$ cat src/rtl/hazard_ctrl.sv
// Pipeline hazard controller: load-use stalls, multi-cycle multiply hold,
// taken-branch flush, and a saturating stall-cycle counter.
module hazard_ctrl #(
   parameter int unsigned MUL_CYCLES = 4
) (
   input  logic        clk,
   input  logic        rst,
   input  logic [3:0]  id_rs,
   input  logic [3:0]  id_rt,
   input  logic        id_uses_rs,
   input  logic        id_uses_rt,
   input  logic [3:0]  ex_rd,
   input  logic        ex_memread,
   input  logic        ex_mul_start,
   input  logic        branch_taken,
   output logic        pc_stall,
   output logic        ifid_stall,
   output logic        ifid_flush,
   output logic        idex_stall,
   output logic        idex_bubble,
   output logic        exmem_bubble,
   output logic        mul_busy,
   output logic [15:0] stall_cycles
);

   typedef enum logic [0:0] {StRun, StMulWait} state_e;

   localparam logic [3:0] CntInit = 4'(MUL_CYCLES - 2);

   state_e     state_q;
   logic [3:0] cnt_q;
   logic       lu;
   logic       mul_hold;
   logic       mul_go;

   assign lu = ex_memread & ((id_uses_rs & (id_rs == ex_rd)) |
                             (id_uses_rt & (id_rt == ex_rd)));

   always_comb begin
      pc_stall     = 1'b0;
      ifid_stall   = 1'b0;
      ifid_flush   = 1'b0;
      idex_stall   = 1'b0;
      idex_bubble  = 1'b0;
      exmem_bubble = 1'b0;
      mul_hold     = (state_q == StMulWait) && (cnt_q != 4'd0);
      // A new multiply is only accepted from RUN; the release cycle ignores it.
      mul_go       = (state_q == StRun) && ex_mul_start && !branch_taken;
      if (!rst) begin
         if (mul_hold || mul_go) begin
            pc_stall     = 1'b1;
            ifid_stall   = 1'b1;
            idex_stall   = 1'b1;
            exmem_bubble = 1'b1;
         end else if (branch_taken) begin
            ifid_flush  = 1'b1;
            idex_bubble = 1'b1;
         end else if (lu) begin
            pc_stall    = 1'b1;
            ifid_stall  = 1'b1;
            idex_bubble = 1'b1;
         end
      end
   end

   always_ff @(posedge clk or posedge rst) begin
      if (rst) begin
         state_q      <= StRun;
         cnt_q        <= 4'd0;
         mul_busy     <= 1'b0;
         stall_cycles <= 16'd0;
      end else begin
         if (pc_stall && (stall_cycles != 16'hFFFF)) begin
            stall_cycles <= stall_cycles + 16'd1;
         end
         unique case (state_q)
            StRun: begin
               if (mul_go) begin
                  state_q  <= StMulWait;
                  cnt_q    <= CntInit;
                  mul_busy <= 1'b1;
               end
            end
            StMulWait: begin
               if (cnt_q != 4'd0) begin
                  cnt_q <= cnt_q - 4'd1;
               end else begin
                  state_q  <= StRun;
                  mul_busy <= 1'b0;
               end
            end
            default: begin
               state_q  <= StRun;
               mul_busy <= 1'b0;
            end
         endcase
      end
   end

endmodule

$ cat config.mk
export PLATFORM = asap7
export DESIGN_NAME = hazard_ctrl
export DESIGN_NICKNAME = d
export VERILOG_FILES = /design/src/rtl/hazard_ctrl.sv
export SDC_FILE = /design/constraint.sdc
export NUM_CORES = 1
export LEC_CHECK = 0
export BUFFER_PORTS_ARGS = -buffer_cell BUFx3_ASAP7_75t_R
export CAP_MARGIN = 20
export CORE_ASPECT_RATIO = 1.75
export CORE_MARGIN = 1.2
export CORE_UTILIZATION = 34
export CORNER = BC
export DETAILED_ROUTE_END_ITERATION = 16
export GPL_TIMING_DRIVEN = 0
export PLACE_DENSITY = 0.54
export REMOVE_ABC_BUFFERS = 1
export SETUP_SLACK_MARGIN = 15.0
export SLEW_MARGIN = 5
export SYNTH_ARGS = -nofsm -noshare
export SYNTH_HDL_FRONTEND = slang
export SYNTH_SLANG_ARGS = --single-unit
$ cat constraint.sdc
# times in ps, capacitances in fF
create_clock -name clk -period 270 [get_ports clk]
set_input_delay 54 -clock clk [delete_from_list [all_inputs] [get_ports clk]]
set_output_delay 54 -clock clk [all_outputs]
set_load 10 [all_outputs]
Word level (Yosys, flattened, before mapping)
Cells that the tools add are included.
Operators by class
  add/sub/neg operators: 2
  multipliers: 0
  div/mod/pow operators: 0
  magnitude comparators: 0
  eq/ne operators: 6
  shift operators: 0
  muxes and demuxes: 21
  bitwise logic cells: 5
  reductions and logical operators: 9
Operators with widths (number)
  $add A16 B1 Y16 const B: 1
  $mux W1: 16
  $ne A16 B16 Y1 const B: 1
  $eq A4 B4 Y1: 2
  $mux W4: 2
  $pmux W4 S2: 1
  $logic_and A1 B1 Y1: 4
  $ne A2 B2 Y1 const B: 2
  $pmux W1 S2: 2
  $reduce_and A2 Y1: 2
  $reduce_bool A4 Y1: 1
  $sub A4 B1 Y4 const B: 1
  $and A1 B1 Y1: 3
  $ne A2 B1 Y1 const B: 1
  $logic_not A1 Y1: 1
  $logic_or A1 B1 Y1: 1
  $not A1 Y1: 1
  $or A1 B1 Y1: 1
Word-level totals
  register bits after elaboration: 22
  latch bits: 0
  bits in writable memories: 0
  ROM bits: 0
  input bits: 19
  output and inout port bits: 23
  word-level logic and storage cells: 47
  memories kept: 0

Logic depth before layout (Yosys ltp)
Gate-level depths: netlist (run 1).
  depth after elaboration: 9
  depth in mapped cells: 8
  gate-level depth less buffers: 6

Least setup slack after synthesis (run 1)
No wires, ideal clock.
  path type: input to output
  from: input port rst
  to: output port pc_stall
  arrival: 257.6 ps
  required time: 216.0 ps
  path slack: -41.6 ps
  cell stages on the path: 6
  path buffers: 3
  cell sequence: INVx1 > OA21x2 > AO21x1 > BUFx6f > BUFx2 > BUFx2
On the way
  cells in the longest elaborated chain, start to end: 1
RTL lines
  start, declared: line 7  | input logic rst,
  $mux W1
  end, declared: line 16  | output logic pc_stall,
No other way between the ends.

Worst setup path in the final report (run 1)
  from: register cnt_q[1]
  to: output port pc_stall
On the way
  cells in the longest elaborated chain, start to end: 5
RTL lines
  start, declared: line 31  | logic [3:0] cnt_q;
  start signal, assigned: line 80  | cnt_q <= CntInit;
  start signal, assigned: line 86  | cnt_q <= cnt_q - 4'd1;
  $reduce_bool A4 Y1: line 46  | mul_hold = (state_q == StMulWait) && (cnt_q != 4'd0);
  $logic_and A1 B1 Y1: line 46
  $logic_or A1 B1 Y1: line 50  | if (mul_hold || mul_go) begin
  $mux W1: line 50
  $mux W1: line 49  | if (!rst) begin
No other way between the ends.

==> impl_metrics.toml, run 1 <==
[sta]
hold_viol_final = 0
skew_ps = 4.54
finalSetupViolCount = 0
slew_viol_final = 0
maxSlewHeadroom = 0.737
period_share = 0.923
worst_pin_slew_ps = 84.2
fin_crit_ps = 249
rsz0062_at_grt = "true"
fmax_mhz = 4010

[pwr]
peakVddDrop_uv = 13000
leakage_nw = 14.9
power_density_nw_per_um2 = 32000

[die]
die_x_um = 8.09
design.die.area_um2 = 99.8
ioPinCount = 42
core.rowCount = 36
design.core.area_um2 = 54.6
start_util = 0.352
die_h_um = 12.3

[worst_setup_path]
cp_cell_sequence = "AND3x1 -> AOI21x1 -> OA21x2 -> AO21x2 -> BUFx3"
r2r-start = "stall_cycles[2]"
start_kind = "register"
critical_path_buf_inv_count = 1
r2r_cells = 5
startpoint = "cnt_q[1]"
worst-r2r-setup-slack_ps = 22
critPathCapture = "pc_stall"
cpPeakStageDelay_ps = 53
path_max_fanout = 4
crit_slowest_cell = "DFFASRHQNx1"
regToRegEndpoint = "stall_cycles[11]"
crit_required_ps = 216
crit_cells = 5
path_class = "register to output pin"
cp.arrival_ps = 195
cp-end-kind = "output pin"
cpLargestDelayFamily = "compound AO/OA/AOI/OAI gates"

[global_route]
grt_use_total = 0.0486
grt_overflow_total = 0
grt_max_degree = 27
grtUsagem3 = 0.109
first_global_vias = 1328
gr-max-usage-layer = "M3"
use_m2 = 0.0894
grt_pass1_wl_um = 626
grt_use_m4 = 0.0206

[status]
status = "complete, no violations"

[placement]
place_inst = 261
routabilityCongestion = 0.491
io_buffers = 41
dpl_cell_area_um2 = 25.3
hpwl_um = 309

[synth]
netlist.area_leader.share = 0.434
yosys.area.top_type = "DFFASRHQNx1"
synth_xor_xnor_area_share = 0.173
yosys-top-cells-area = "DFFASRHQNx1 43%, XNOR2x2 9.2%, XNOR2x1 7.3%"
yosysMostFrequentCell = "INVx1"
yosysSeqAreaShare = 0.434
ys_types = 29
synth_flop_cell = "DFFASRHQNx1"
async_flop_share = 1.00
synthCells = 132
synthesis.area_um2 = 19.2
synth_adder_area_share = 0
synthSimpleGateAreaFrac = 0.194
synth_comb_area_leader = "simple AND/OR/NAND/NOR gates"
syn_area_per_cell_um2 = 0.146
synthTopCellsByCount = "29 x INVx1, 22 x DFFASRHQNx1, 11 x XNOR2x2"
synth-seq-cells = 22
yosys_warnings = 1
synth_compound_area_frac = 0.105

[cts]
holdBufCountCts = 0
cts_tree = "done"
cts.clk_slew.worst_paths_ps = 26
cts_sinks = 22
clockBufferDepth = 2
cts_inserted_buffers = 3
htree_levels = 1
root_buffer = "BUFx2"
clock_latency_ps = 36

[cells_and_area]
n_antenna_cell = 0
finalNonFillerCells = 273
final_nets = 221
fin_area_um2 = 26.5
drive_gt1_frac = 0.438
area_growth_pct = 37.6

[routing]
vias_per_cell = 4.90
ant_nets = 0
vias = 1338
drt_iter0_markers = 40
wl_per_cell_um = 1.41
drc = 0
drtPass1Iterations = 2
routed_wirelength_um = 384

[hold_path]
hold_class = "input port to asynchronous set/reset pin"

[flow_run]
max_cap_viol_count = 0
-- metal layers --
metal	part of all wire	wire [um]
M7	0	0
M3	0.56	214
M4	0.086	33
M6	0	0
M2	0.33	126
M5	0.023	9
-- cell type report --
cell class              instances  area (um2)
repair buffers                 49        4.29
fillers                       310        28.1
multi-input cells              75        9.10
clock buffers                   4       0.394
tie cells                      22       0.962
inverters                      29        1.28
well taps                      72        2.10
flip-flops and latches         22        8.34
-- worst min path at each step --
stage	from	endpoint	slack [ps]
finish	rst	stall_cycles[3]	30
global route	rst	stall_cycles[3]	28
CTS	rst	stall_cycles[3]	31
detailed placement	stall_cycles[6]	stall_cycles[6]	42
global placement	cnt_q[2]	cnt_q[2]	41
floorplan	stall_cycles[15]	stall_cycles[15]	39
-- layout by cell type (no fill, tap or decap), drive strengths merged, types with 4 or more instances in the layout --
| cell | netlist | final |
|---|---|---|
| BUF | 5 | 53 |
| NOR2 | 5 | 5 |
| XNOR2 | 19 | 19 |
| AOI21 | 6 | 6 |
| DFFASRHQN | 22 | 22 |
| TIEHI | 1 | 22 |
| AND4 | 6 | 6 |
| OR3 | 4 | 4 |
| AND3 | 14 | 14 |
| AO21 | 4 | 4 |
| INV | 29 | 29 |
-- registers in the layout, summed over array words and instances, names as in the netlist --
register      cells
mul_busy          1
state_q           1
stall_cycles     16
cnt_q             4
-- through the flow --
stage / setup TNS (ps) / util / hold WS (ps) / total power, mW / worst slack (ps)
after global routing: 0 / 0.485 / 28.1 / 0.877 / 13.0
after floorplan: -1087 / - / 39.4 / 0.638 / -70.6
after global placement: -315 / 0.464 / 41.1 / 0.750 / -44.9
final: 0 / 0.485 / 30.0 / 0.848 / 20.9
after CTS: 0 / 0.475 / 30.6 / 0.829 / 15.7
after detailed placement: -353 / 0.464 / 41.6 / 0.753 / -46.6
-- cells by family after synthesis --
logic type,after synthesis
AOI/OAI and AO/OA,18
xor gates and xnor gates,20
buffers and inverters,34
DFF,22
other,1
and+or+nand+nor,37
-- power by group --
part,internal (mW),total [mW],switching [mW]
sequential,0.196,0.253,0.0572
clock,0.0318,0.0692,0.0374
combinational,0.207,0.526,0.319
total,0.434,0.848,0.413
-- worst register-to-register path: cells and delay by family, from the launching register on --
kind | cells | stage delay, ps
simple gates | 4 | 165
xor+xnor | 1 | 20
flops | 1 | 54
-- what timing repair did --
action	in CTS	in global routing
pin swaps	1	0
resized for setup	3	0
setup endpoints to repair	7	7
setup buffers	2	6
Note: power is estimated with default switching activity, not from simulation.
==> inputs of run 2 (changes only) <==
--- a/config.mk
+++ b/config.mk
@@ -5,6 +5,7 @@
 export SDC_FILE = /design/constraint.sdc
 export NUM_CORES = 1
 export LEC_CHECK = 0
+export ABC_CLOCK_PERIOD_IN_PS = 270
 export BUFFER_PORTS_ARGS = -buffer_cell BUFx3_ASAP7_75t_R
 export CAP_MARGIN = 20
 export CORE_ASPECT_RATIO = 1.75
@@ -12,7 +13,6 @@
 export CORE_UTILIZATION = 34
 export CORNER = BC
 export DETAILED_ROUTE_END_ITERATION = 16
-export GPL_TIMING_DRIVEN = 0
 export PLACE_DENSITY = 0.54
 export REMOVE_ABC_BUFFERS = 1
 export SETUP_SLACK_MARGIN = 15.0
==> run 2 against run 1 <==
Against the previous run: worst setup slack gained 2.7 ps; highest routed layer unchanged; combinational power grew 3%; via count shrank 1.7%; fmax grew 1.1%; largest cell class unchanged.
==> impl_metrics.toml, run 2 (synthesis gave the netlist of run 1 again) <==
[routing]
vias = 1315
ant_nets = 0
routed_wirelength_um = 380
vias_per_cell = 4.75
drt_iter0_markers = 36
drc = 0
drtPass1Iterations = 3
wl_per_cell_um = 1.37

[placement]
io_buffers = 41
place_inst = 266
dpl_cell_area_um2 = 25.8
hpwl_um = 323
routabilityCongestion = 0.474

[worst_setup_path]
crit_slowest_cell = "OR5x2"
path_common_cell = "OR5x2"
cp.arrival_ps = 271
cp-end-kind = "register"
start_kind = "register"
path_class = "register to register"
path_max_fanout = 13
crit_required_ps = 294
cpPeakStageDelay_ps = 57
cp_cell_sequence = "OR4x1 -> OR5x2 -> OR5x2 -> AND4x2 -> XNOR2x2"

[cells_and_area]
largest_register_ffs = 16
finalNonFillerCells = 277
reg.largest.list = "stall_cycles x16, cnt_q x4"
drive_gt1_frac = 0.449
fin_area_um2 = 26.8
mostFrequentLayoutCell = "BUFx3"
area_growth_pct = 39.5
n_antenna_cell = 0
n_fill_cell = 292
final_cell_mix = "51 x BUFx3, 29 x INVx1, 22 x DFFASRHQNx1, 22 x TIEHIx1, 11 x XNOR2x2"
final_nets = 225
regMostFlops = "stall_cycles"

[hold_path]
hold_class = "input port to asynchronous set/reset pin"

[sta]
skew_ps = 3.19
finalSetupViolCount = 0
hold_viol_final = 0
rsz0062_at_grt = "false"
worst_pin_slew_ps = 40.2
fmax_mhz = 4060
period_share = 0.913
maxSlewHeadroom = 0.874
slew_viol_final = 0
fin_crit_ps = 246

[global_route]
grt_use_total = 0.0493
first_global_vias = 1432
grt_overflow_total = 0
grt_max_degree = 16
grt_pass1_wl_um = 638

[die]
die_h_um = 12.3
core.rowCount = 36
ioPinCount = 42
design.die.area_um2 = 99.8
start_util = 0.352
design.core.area_um2 = 54.6
die_x_um = 8.09

[pwr]
leakage_nw = 15.2
power_mw = 0.851
power_density_nw_per_um2 = 31700
peakVddDrop_uv = 11400

[cts]
cts_tree = "done"
htree_levels = 1
root_buffer = "BUFx2"
holdBufCountCts = 0
cts_sinks = 22
clockBufferDepth = 2
cts_inserted_buffers = 3
clock_latency_ps = 36
cts.clk_slew.worst_paths_ps = 29

[flow_run]
max_cap_viol_count = 0

[status]
status = "complete, no violations"
run 2: timing repair:
action                                  CTS  global route
endpoints found under the hold margin     0             0
setup buffers                             5             2
pin swaps                                 3             2
gates resized for setup                   5             2
endpoints found under the setup margin    4             5
run 2: worst paths after layout:
path / endpoint / slack, ps / from / depth (start not counted)
worst max-delay path: stall_cycles[11] / 24 / stall_cycles[2] / 5
worst min-delay path: stall_cycles[1] / 35 / rst / 3
worst max register to register: stall_cycles[11] / 24 / stall_cycles[2] / 5
worst min register to register: stall_cycles[7] / 42 / stall_cycles[7] / 1
max in group asynchronous: state_q / 213 / rst / 3
min in group clk: stall_cycles[7] / 42 / stall_cycles[7] / 1
run 2: metal layers:
layer | vias to the layer above | part of all wire | global-route usage | routed length (um)
M1 | 534 | - | - | -
M2 | 703 | 0.32 | 0.0851 | 121
M3 | 66 | 0.54 | 0.112 | 207
M4 | 12 | 0.11 | 0.0255 | 42
M5 | 0 | 0.024 | 0.0158 | 9
M6 | 0 | 0 | 0 | 0
M7 | - | 0 | 0 | 0
run 2: per-stage QoR:
step	setup slack (ps)	util	hold slack, ps	setup TNS [ps]
2_1_floorplan	-70.6	-	39.4	-1087
3_3_place_gp	23.7	0.472	41.1	0
3_5_place_dp	20.0	0.472	41.6	0
4_1_cts	15.8	0.488	36.1	0
5_1_grt	15.6	0.491	36.4	0
6_report	23.5	0.491	35.4	0
run 2: power by group:
part / total [mW] / internal (mW) / switching (mW)
Combinational: 0.542 / 0.219 / 0.323
Sequential: 0.251 / 0.195 / 0.0555
Clock: 0.0575 / 0.0174 / 0.0401
run 2: critical path: cells and delay by family, from the launching register on:
| family | cells | cell delay, ps |
|---|---|---|
| AND/OR/NAND/NOR | 4 | 160 |
| XOR/XNOR | 1 | 20 |
| flip-flops | 1 | 54 |
run 2: cell type report:
class	instances	area (um2)	share of cell area
inverter	29	1.27	0.0473
timing repair buffer	53	4.75	0.177
sequential	22	8.34	0.311
clock buffer	3	0.219	0.00815
multi-input combinational	75	9.11	0.340
tie	22	0.962	0.0359
clock inverter	1	0.0729	0.00272
tap	72	2.10	0.0783
==> inputs of run 3 (changes only) <==
--- a/config.mk
+++ b/config.mk
@@ -14,9 +14,10 @@
 export CORNER = BC
 export DETAILED_ROUTE_END_ITERATION = 16
 export PLACE_DENSITY = 0.54
+export RECOVER_POWER = 100
 export REMOVE_ABC_BUFFERS = 1
 export SETUP_SLACK_MARGIN = 15.0
-export SLEW_MARGIN = 5
+export SLEW_MARGIN = 20
 export SYNTH_ARGS = -nofsm -noshare
 export SYNTH_HDL_FRONTEND = slang
 export SYNTH_SLANG_ARGS = --single-unit
==> run 3 against run 2 <==
Against the previous run: register-to-register slack worse by 8 ps; global-route usage did not move; routed wire length stayed put; cell count did not move.
==> impl_metrics.toml, run 3 (synthesis gave the netlist of run 1 again) <==
[routing]
drtPass1Iterations = 3
ant_nets = 0
drc = 0
vias_per_cell = 4.71
routed_wirelength_um = 380
vias = 1306
wl_per_cell_um = 1.37
drt_iter0_markers = 30

[worst_setup_path]
path_max_fanout = 13
crit_slowest_cell = "OR5x1"
cp-end-kind = "register"
r2r_cells = 5
path_class = "register to register"
cp_cell_sequence = "OR4x1 -> OR5x2 -> OR5x1 -> AND4x2 -> XNOR2x2"
start_kind = "register"
cpPeakStageDelay_ps = 62
crit_required_ps = 294
critical_path_buf_inv_count = 0
regToRegEndpoint = "stall_cycles[11]"
r2r-start = "stall_cycles[2]"
cpLargestDelayFamily = "simple AND/OR/NAND/NOR gates"
worst-r2r-setup-slack_ps = 15
cp.arrival_ps = 279

[cells_and_area]
final_nets = 225
drive_gt1_frac = 0.429
final_cell_mix = "29 x INVx1, 28 x BUFx2, 26 x BUFx3, 22 x DFFASRHQNx1, 22 x TIEHIx1"
largest_register_ffs = 16
area_growth_pct = 37.3
regMostFlops = "stall_cycles"
reg.largest.list = "stall_cycles x16, cnt_q x4"
n_antenna_cell = 0
mostFrequentLayoutCell = "INVx1"
finalNonFillerCells = 277

[placement]
hpwl_um = 323
dp_slack_ps = 20.0
routabilityCongestion = 0.474
io_buffers = 41
place_inst = 266

[pwr]
leakage_nw = 14.4
power_density_nw_per_um2 = 31300
power_mw = 0.827
peakVddDrop_uv = 10900

[cts]
cts_sinks = 22
cts_tree = "done"
clockBufferDepth = 2
htree_levels = 1
cts.clk_slew.worst_paths_ps = 29
cts_inserted_buffers = 3
root_buffer = "BUFx2"
clock_latency_ps = 36

[sta]
skew_ps = 3.24
setup_slack_ps = 15.4
maxSlewHeadroom = 0.787
period_share = 0.943
fmax_mhz = 3930
rsz0062_at_grt = "false"
finalSetupViolCount = 0
slew_viol_final = 0
worst_pin_slew_ps = 68.1
fin_crit_ps = 255
hold_viol_final = 0

[die]
design.die.area_um2 = 99.8
ioPinCount = 42
design.core.area_um2 = 54.6
die_h_um = 12.3
start_util = 0.352
core.rowCount = 36
die_x_um = 8.09

[global_route]
first_global_vias = 1432
grt_overflow_total = 0
grt_max_degree = 16
grt_use_total = 0.0493
grt_pass1_wl_um = 638

[flow_run]
max_cap_viol_count = 0

[status]
status = "complete, no violations"

[hold_path]
hold_class = "input port to asynchronous set/reset pin"
[run 3: cell count changes in the layout (fill, tap and decap cells not counted)]
cell,before,now
AND3x1,7,9
BUFx3,51,26
AND3x2,7,5
AO21x2,1,0
OR5x1,0,1
AO21x1,3,4
OR5x2,2,1
BUFx2,3,28
[run 3: repair_timing]
item	in CTS	in global routing
resized for setup	5	2
pin swaps	3	2
endpoints found under the setup margin	4	5
hold buffers	0	0
cloned	0	0
setup buffers	5	2
[run 3: worst max path at each step]
stage                     cells past startpoint            start          endpoint
after CTS                                     5  stall_cycles[2]   stall_cycles[5]
after global placement                        5  stall_cycles[2]  stall_cycles[11]
after floorplan                               5              rst  stall_cycles[11]
after detailed placement                      5  stall_cycles[2]   stall_cycles[3]
final                                         5  stall_cycles[2]  stall_cycles[11]
after global routing                          5         cnt_q[1]          pc_stall
[run 3: per-layer routing]
metal	part of all wire	vias up	wire, um	global-route usage
M7	0	-	0	0
M3	0.55	68	208	0.112
M1	-	534	-	-
M6	0	0	0	0
M4	0.11	12	42	0.0255
M5	0.024	0	9	0.0158
M2	0.32	692	120	0.0851
[run 3: layout make-up]
cell class | count | area (um2)
Fill cell | 296 | 28.2
Multi-Input combinational cell | 75 | 9.05
Sequential cell | 22 | 8.34
Timing Repair Buffer | 53 | 4.39
Tap cell | 72 | 2.10
Inverter | 29 | 1.27
Tie cell | 22 | 0.962
Clock buffer | 3 | 0.219
Clock inverter | 1 | 0.0729
[run 3: where the power goes]
group / total, mW / switching, mW / internal, mW
logic: 0.518 / 0.321 / 0.197
registers: 0.251 / 0.0556 / 0.195
clock network: 0.0574 / 0.0401 / 0.0174
[run 3: through the flow]
stage	TNS, ps	utilization	area (um2)	hold WS [ps]
2_1_floorplan	-1087	-	19.6	39.4
3_3_place_gp	0	0.472	25.8	41.1
3_5_place_dp	0	0.472	25.8	41.6
4_1_cts	0	0.488	26.6	36.1
5_1_grt	0	0.484	26.4	40.1
6_report	0	0.484	26.4	38.5
[run 3: worst register-to-register path, delay by kind of cell (launching register included)]
kind	cells	stage delay [ps]
XOR/XNOR	1	20
AND/OR/NAND/NOR	4	170
flip-flops	1	54
